File: src/rtl/wishbone_2mst_arbiter.sv
// wishbone_2mst_arbiter: round-robin two-master Wishbone arbiter with cycle-locked ownership.
// Define WB_ARB_TIMEOUT_EN to add a stalled-strobe timeout ack returning TIMEOUT_DATA.
module wishbone_2mst_arbiter #(
    parameter int                   TIMEOUT_W      = 8,
    parameter logic [TIMEOUT_W-1:0] TIMEOUT_CYCLES = 8'd255,
    parameter logic [31:0]          TIMEOUT_DATA   = 32'hDEAD_BEEF
) (
    input  logic        clk,
    input  logic        rst_n,
    input  logic        wbs_m0_cyc_i,
    input  logic        wbs_m0_stb_i,
    input  logic        wbs_m0_we_i,
    input  logic [31:0] wbs_m0_adr_i,
    input  logic [31:0] wbs_m0_dat_i,
    input  logic [3:0]  wbs_m0_sel_i,
    output logic [31:0] wbs_m0_dat_o,
    output logic        wbs_m0_ack_o,
    input  logic        wbs_m1_cyc_i,
    input  logic        wbs_m1_stb_i,
    input  logic        wbs_m1_we_i,
    input  logic [31:0] wbs_m1_adr_i,
    input  logic [31:0] wbs_m1_dat_i,
    input  logic [3:0]  wbs_m1_sel_i,
    output logic [31:0] wbs_m1_dat_o,
    output logic        wbs_m1_ack_o,
    output logic        wbs_s_cyc_o,
    output logic        wbs_s_stb_o,
    output logic        wbs_s_we_o,
    output logic [31:0] wbs_s_adr_o,
    output logic [31:0] wbs_s_dat_o,
    output logic [3:0]  wbs_s_sel_o,
    input  logic [31:0] wbs_s_dat_i,
    input  logic        wbs_s_ack_i,
    output logic        timeout_o
);
    typedef enum logic [1:0] {IDLE, OWN0, OWN1} state_t;
    state_t state, state_nxt;
    logic prio, own0, own1, cyc, stb, ack, to;
    logic [31:0] rdat;
    assign own0 = state == OWN0;
    assign own1 = state == OWN1;
    assign cyc  = own0 ? wbs_m0_cyc_i : own1 ? wbs_m1_cyc_i : 1'b0;
    assign stb  = own0 ? wbs_m0_stb_i : own1 ? wbs_m1_stb_i : 1'b0;
    always_comb begin
        state_nxt = state;
        if (state == IDLE)
            state_nxt = (wbs_m0_cyc_i && (!wbs_m1_cyc_i || !prio)) ? OWN0 : wbs_m1_cyc_i ? OWN1 : IDLE;
        else if (!cyc)
            state_nxt = IDLE;
    end
    // On release the pointer moves to the master that did not just own the bus.
    always_ff @(posedge clk or negedge rst_n) begin
        if (!rst_n) begin
            state <= IDLE;
            prio  <= 1'b0;
        end else begin
            state <= state_nxt;
            if (state != IDLE && !cyc)
                prio <= own0;
        end
    end
`ifdef WB_ARB_TIMEOUT_EN
    logic [TIMEOUT_W-1:0] cnt;
    assign to = stb && !wbs_s_ack_i && cnt == TIMEOUT_CYCLES - 1'b1;
    always_ff @(posedge clk or negedge rst_n) begin
        if (!rst_n)
            cnt <= '0;
        else
            cnt <= (stb && !wbs_s_ack_i && !to && state_nxt != IDLE) ? cnt + 1'b1 : '0;
    end
`else
    assign to = 1'b0;
`endif
    assign timeout_o    = to;
    assign ack          = stb && (wbs_s_ack_i || to);
    assign rdat         = to ? TIMEOUT_DATA : wbs_s_dat_i;
    assign wbs_m0_ack_o = own0 && ack;
    assign wbs_m1_ack_o = own1 && ack;
    assign wbs_m0_dat_o = own0 ? rdat : 32'd0;
    assign wbs_m1_dat_o = own1 ? rdat : 32'd0;
    assign wbs_s_cyc_o  = cyc;
    assign wbs_s_stb_o  = stb && !to;
    assign wbs_s_we_o   = own0 ? wbs_m0_we_i  : own1 ? wbs_m1_we_i  : 1'b0;
    assign wbs_s_adr_o  = own0 ? wbs_m0_adr_i : own1 ? wbs_m1_adr_i : 32'd0;
    assign wbs_s_dat_o  = own0 ? wbs_m0_dat_i : own1 ? wbs_m1_dat_i : 32'd0;
    assign wbs_s_sel_o  = own0 ? wbs_m0_sel_i : own1 ? wbs_m1_sel_i : 4'd0;
endmodule
File: config.mk
export PLATFORM = asap7
export DESIGN_NAME = wishbone_2mst_arbiter
export DESIGN_NICKNAME = d
export VERILOG_FILES = /design/src/rtl/wishbone_2mst_arbiter.sv
export SDC_FILE = /design/constraint.sdc
export NUM_CORES = 1
export LEC_CHECK = 0
export ABC_CLOCK_PERIOD_IN_PS = 170
export BUFFER_PORTS_ARGS = -buffer_cell BUFx4_ASAP7_75t_R
export CORE_AREA = 0.8 0.8 10 10.2
export CORNER = BC
export CTS_CLUSTER_DIAMETER = 20
export CTS_CLUSTER_SIZE = 12
export DETAILED_ROUTE_END_ITERATION = 6
export DIE_AREA = 0 0 10.8 11
export PLACE_DENSITY_LB_ADDON = 0.25
export RECOVER_POWER = 25
export SETUP_SLACK_MARGIN = 40.0
export SYNTH_ARGS = -nofsm -noshare
export SYNTH_HDL_FRONTEND = slang
export SYNTH_SLANG_ARGS = --single-unit
File: constraint.sdc
# times in ps, capacitances in fF
create_clock -name clk -period 170 [get_ports clk]
set_clock_uncertainty 5 [all_clocks]
set_input_delay 17 -clock clk [delete_from_list [all_inputs] [get_ports clk]]
set_output_delay 17 -clock clk [all_outputs]
set_load 1 [all_outputs]
==> impl_results.md, run 1 <==
* Share of layout cells above drive strength 1 at 85.2%
* Ys async rst share at 100%
* H-tree Lvls at 1
* Net count, final at 692
* Crit path kind: flip-flop to output pin
* Die Wd at 10.8 um
* Ant. Diodes at 0
* Rel. slew slack at 85.9%
* Post-route design area at 63.1 um^2
* CP arrival at 169 ps
* Switching pwr at 0.399 mW
* First-pass GRT wire length at approximately 2.1 mm
* Via density per instance at 6.54
* Die area at ~120 um^2
* Wirelength per Cell at between 2 and 3 um
* Switching Share at about a third
* Hold Crit Class: input pin to asynchronous set/reset pin
* Share of power burned in registers at 3.2%
* Final ANT Viol Nets at 0
* Mean Syn Cell Area at around 0.12 um^2
* Number of global-route vias before repair at around 3700
* Failing checks: setup timing
* Register area at 1.14 um^2
* Worst path max stage delay at 44 ps
* Clock transition at path regs at 7 ps
* CTS Buf Count at 3
* TritonCTS clock tree: built
* CTS root buf: BUFx2
* Final setup fails at 137
* Crit path max fanout at 7
* Gp weighted congestion at a little under 0.6
* Clock power share at 3.6%
* Dpl hpwl at between 1 and 1.5 mm
* Most frequent cells after synthesis: AO22x2, AND3x1, BUFx2
* Worst-Margin Slew at 45.0 ps
* Chip height at 11 um
* Overall power at 1.25 mW
* Iteration-0 DRC Markers at 47
* Synth top area share at 47.7%
* Cell Area, Synth at between 20 and 25 um^2
* Status: finished with violations
* Cells after Synth at 181
* Dominant cell by count in the synthesized netlist: AO22x2
* Final count of hold timing violations at 0
* Core Util, Final at 74.9%
* GRT Overall Usage at about 14%
* Maximum achievable frequency at 5.24 GHz
* Fin worst setup slack at -20.8 ps
* Req. time, crit path at 148 ps
* Num ports at 315
* CTS sink cnt at 3
* Top cell type by total area after synthesis: AO22x2
* Core Footprint at 84.3 um^2
* Initial core utilization at 25.0%
* Vias after detailed routing at 3807
* Setup crit start kind: flip-flop
* Total grt overflow at 0
* Final WL at 1.47 mm
* Distinct cells, synth at 19
* Multi-input gate area at about 18 um^2
* Number of synthesis warnings at 1
* Comb pwr share at 93.2%
* # DRC at 0
* DP Area at 54.7 um^2
* Slowest CP cell: DFFASRHQNx1
* Largest net degree at the start of global routing at 34
* Fill count at between 400 and 500
* Worst path cell trace: BUFx6f, INVx5, AND2x4, BUFx6f, AND3x4, BUFx6f
* Initial DRT Pass Iterations at 4
* Pwr/cell area at 19700 nW/um^2
* Final hold slack at ~7.2 ps
* Top FF cell, synth: DFFASRHQNx1
* RSZ-0062 raised after global routing: yes
* Synth area leaders: AO22x2, AND3x1, BUFx2
* Crit. End Element: output pin
* Pleak at roughly 49 nW
* Final Critical Period at 191 ps
* Seq/Total Area, Yosys at between 5 and 6%
* Internal power at 0.846 mW
* Peak supply drop at 0.00565 V
* Register bit total from synthesis at 3
* Syn-to-layout area delta at 199%
* Core Rows at 34
* Worst-Skew Late Latency at 25 ps
* Tcrit/Tclk final at 112%
* Clk buf depth at 2
* Max cap viols at 0
* IO buf count at roughly 310
* Most frequent CP cell: BUFx6f
* Post-route setup TNS at -2057 ps
* Worst r2r path cells at 7
* Max-slew violations at 0
[cell families (layout without fill, tap and decap cells)]
logic type	after synthesis	in the layout	share of synthesized area (%)
compound gates	75	75	51.0
simple gates	70	72	29.7
buf+inv	31	360	13.6
flops	3	3	5.39
other cells	2	4	0.415
[through the flow]
step	setup WS [ps]	cells
2_1_floorplan	16.1	183
3_3_place_gp	5.51	555
3_5_place_dp	4.62	555
4_1_cts	-17.6	581
5_1_grt	-23.8	582
6_report	-20.8	582
[layout make-up]
class | count | area share (%)
timing repair buffer | 353 | 66.1
multi-input combinational | 147 | 27.8
tap | 68 | 3.14
sequential | 3 | 1.80
clock buffer | 4 | 0.462
inverter | 3 | 0.347
tie | 4 | 0.277
[state kept, by name (all words and copies together) (netlist names)]
signal / flops
state: 2
prio: 1
[critical path: cells and delay by family, from the launching register on]
family	cells	cell delay (ps)
and+or+nand+nor	2	42
DFF	1	44
buffers and inverters	4	54
[power groups by stage]
| stage | sequential (mW) | combinational [mW] | clock, mW |
|---|---|---|---|
| after floorplan | 0.0421 | 0.403 | 0 |
| after global placement | 0.0444 | 0.886 | 0 |
| after detailed placement | 0.0443 | 0.891 | 0 |
| after CTS | 0.0397 | 1.15 | 0.0450 |
| after global routing | 0.0403 | 1.19 | 0.0475 |
| final | 0.0398 | 1.16 | 0.0445 |
[what timing repair did]
| action | in CTS | in global routing |
|---|---|---|
| setup buffers | 6 | 0 |
| hold buffers | 2 | 0 |
| cloned | 14 | 1 |
| endpoints found under the setup margin | 140 | 140 |
| gates resized for setup | 200 | 11 |
| endpoints found under the hold margin | 3 | 0 |
| pin swaps | 74 | 46 |
[final timing paths]
path                              start           end  slack [ps]
min reg2reg                        prio      state[1]          39
min                               rst_n      state[1]           7
max reg2reg                    state[1]          prio          17
min in group clk           wbs_m0_cyc_i          prio           9
max                            state[0]  wbs_m0_ack_o         -21
max in group asynchronous         rst_n      state[0]         141
[cell usage in the layout, fill, tap and decap left out]
master,instances
NAND2x2,1
AND3x1,65
INVx3,1
INVx1,1
DFFASRHQNx1,3
TIELOx1,1
AND2x4,4
AND3x4,1
BUFx12f,11
AND2x6,1
BUFx4,233
BUFx6f,91
BUFx2,6
AO22x2,71
OA21x2,1
AO21x1,1
AOI21x1,2
BUFx3,7
TIEHIx1,3
BUFx4f,9
INVx5,1
[metal layers]
layer | share of wire (%) | up-vias | track usage [%] | wire length [um]
M1 | - | 1385 | - | -
M5 | 12 | 0 | 8.71 | 182
M6 | 0 | 0 | 0 | 0
M3 | 43 | 423 | 26.9 | 626
M4 | 17 | 196 | 7.85 | 243
M7 | 0 | - | 0 | 0
M2 | 28 | 1803 | 25.8 | 418
Note: power is estimated with default switching activity, not from simulation.
==> inputs of run 2 (changes only) <==
ABC_CLOCK_PERIOD_IN_PS = 240   (was 170)
clock period = 240 ps   (was 170 ps; I/O delays follow)
==> run 2 against run 1 <==
Net effect:
- global-route usage is 0.30 points lower
- clock-buffer cell count stayed put
- sequential power shrank 30%
- largest power group unchanged
- first-iteration DRC count up 140%
- sequential share of layout area is 0.23 points higher
- worst setup slack gained 50 ps
- clock power fell by 27%
- via count is 0.21% higher
- final cell count is 2.7% lower
- the run now ends clean
- routed wire length fell by 1.9%
- flip-flop and latch count stayed put
==> impl_results.md, run 2 (same netlist as run 1, synthesis figures left out) <==
* IO buf count at 313
* Crit path max fanout at 9
* H-tree Lvls at 1
* CTS sink cnt at 3
* Rel. slew slack at 85.5%
* CTS root buf: BUFx2
* Clk buf depth at 2
* Clock transition at path regs at 8 ps
* Initial DRT Pass Iterations at 4
* Dpl hpwl at approximately 1.1 mm
* M4 global-route usage at 9.32%
* Largest net degree at the start of global routing at 37
* Iteration-0 DRC Markers at about 110
* Vias after detailed routing at between 3000 and 4000
* Gp weighted congestion at 0.621
* Multi-input gate area at roughly 18 um^2
* Slowest CP cell: DFFASRHQNx1
* RSZ-0062 raised after global routing: yes
* Die Wd at around 11 um
* Post-route setup TNS at 0 ps
* Core Rows at 34
* GRT Overall Usage at 13.8%
* Hold Crit Class: input pin to asynchronous set/reset pin
* Post-route design area at 55.9 um^2
* Pwr/cell area at 12800 nW/um^2
* CP arrival at 181 ps
* TritonCTS clock tree: built
* Tcrit/Tclk final at 87.6%
* Max cap viols at 0
* Worst r2r path cells at 4
* Status: finished, final reports clean
* R2r endpoint: prio
* Switching Share at 34.3%
* Die area at roughly 120 um^2
* Final ANT Viol Nets at 0
* RR Startpoint: state[0]
* Worst Path Buf+Inv at 3
* CP startpoint: state[1]
* Initial core utilization at 25.0%
* Net count, final at ~680
* GR Util M3 at roughly a quarter
* Worst path cell trace: BUFx2, INVx1, AND2x2, AO22x1, BUFx4
* DP Worst Slack at 23.0 ps
* Most flop-heavy register: state
* Core Footprint at approximately 84 um^2
* Overall power at 0.716 mW
* Req. time, crit path at 211 ps
* Syn-to-layout area delta at 165%
* Setup crit start kind: flip-flop
* Gr busiest metal: M2
* Commonest non-fill, non-tap cells in the layout: BUFx4, AO22x2, AND3x1, BUFx2, BUFx3
* Largest register FFs at 2
* Maximum achievable frequency at 4.75 GHz
* Switching pwr at 0.246 mW
* # DRC at 0
* Chip height at roughly 11 um
* CTS Buf Count at 3
* Crit. End Element: output pin
* Worst-Margin Slew at approximately 47 ps
* Crit path max-delay family: buffers and inverters
* Core Util, Final at roughly two thirds
* Peak supply drop at 0.00301 V
* Total grt overflow at 0
* Number of global-route vias before repair at 3664
* Final WL at 1.44 mm
* Ant. Diodes at 0
* Comb pwr share at 91.6%
* R2R Setup Slk at 95 ps
* Wirelength per Cell at 2.55 um
* Share of layout cells above drive strength 1 at a little over four fifths
* Final count of hold timing violations at 0
* Register area at 1.14 um^2
* DP Area at roughly 53 um^2
* Via density per instance at 6.74
* Pleak at a little under 40 nW
* Max-slew violations at 0
* First-pass GRT wire length at 2.01 mm
* Num ports at between 300 and 400
* Clock power share at around 4.5%
* Commonest non-fill, non-tap cell in the layout: BUFx4
* Largest regs: state: 2 flops, prio: 1 flops
* Fin worst setup slack at a little under 30 ps
* Worst-Skew Late Latency at ~26 ps
* Crit path kind: flip-flop to output pin
* GR Layer Usage M2 at around a quarter
* Final Critical Period at between 200 and 250 ps
* Final setup fails at 0
* Worst path max stage delay at ~41 ps
* Share of power burned in registers at 3.9%
* Fill count at ~460
* Internal power at roughly 0.47 mW
-- run 2: power groups by stage --
stage	Sequential (mW)	Combinational (mW)	Clock [mW]
after detailed placement	0.0356	0.594	0
after global placement	0.0353	0.592	0
after CTS	0.0280	0.655	0.0325
final	0.0278	0.655	0.0324
after floorplan	0.0298	0.283	0
after global routing	0.0281	0.677	0.0342
-- run 2: how the worst max path moves through the flow --
stage,endpoint,slack (ps),depth (start not counted)
after global placement,wbs_s_dat_o[2],23,3
after global routing,wbs_s_cyc_o,23,5
after floorplan,wbs_s_adr_o[0],77,4
after CTS,wbs_s_adr_o[7],42,5
final,wbs_s_cyc_o,30,5
after detailed placement,wbs_s_adr_o[7],23,3
-- run 2: timing repair --
action / in CTS / in global routing
resized for setup: 16 / 4
setup endpoints to repair: 137 / 119
cloned: 9 / 0
setup buffers: 11 / 0
pin swaps: 4 / 36
hold endpoints to repair: 3 / 2
hold buffers: 1 / 1
-- run 2: layer usage --
metal / share of wire [%] / vias up / wire [um]
M7: 0 / - / 0
M6: 0 / 0 / 0
M5: 15 / 0 / 212
M4: 20 / 197 / 293
M3: 39 / 451 / 566
M2: 26 / 1808 / 370
M1: - / 1359 / -
-- run 2: layout make-up --
| cell class | instances | share of cell area (%) |
|---|---|---|
| multi-input combinational | 153 | 32.5 |
| tie | 4 | 0.313 |
| inverter | 3 | 0.391 |
| sequential | 3 | 2.03 |
| tap | 68 | 3.55 |
| timing repair buffer | 330 | 60.6 |
| timing repair inverter | 1 | 0.0783 |
| clock buffer | 4 | 0.522 |
-- run 2: worst register-to-register path, stage delays in order, from the launching register on --
cell and delay [ps]:
DFFASRHQNx1 37, BUFx2 26, INVx5 11, AND2x6 30, AO21x1 23
-- run 2: stage by stage --
step                cells  hold WS (ps)
detailed placement    540          16.7
global placement      540          16.8
global route          566          11.7
finish                566          11.9
CTS                   565         0.529
floorplan             183          2.10
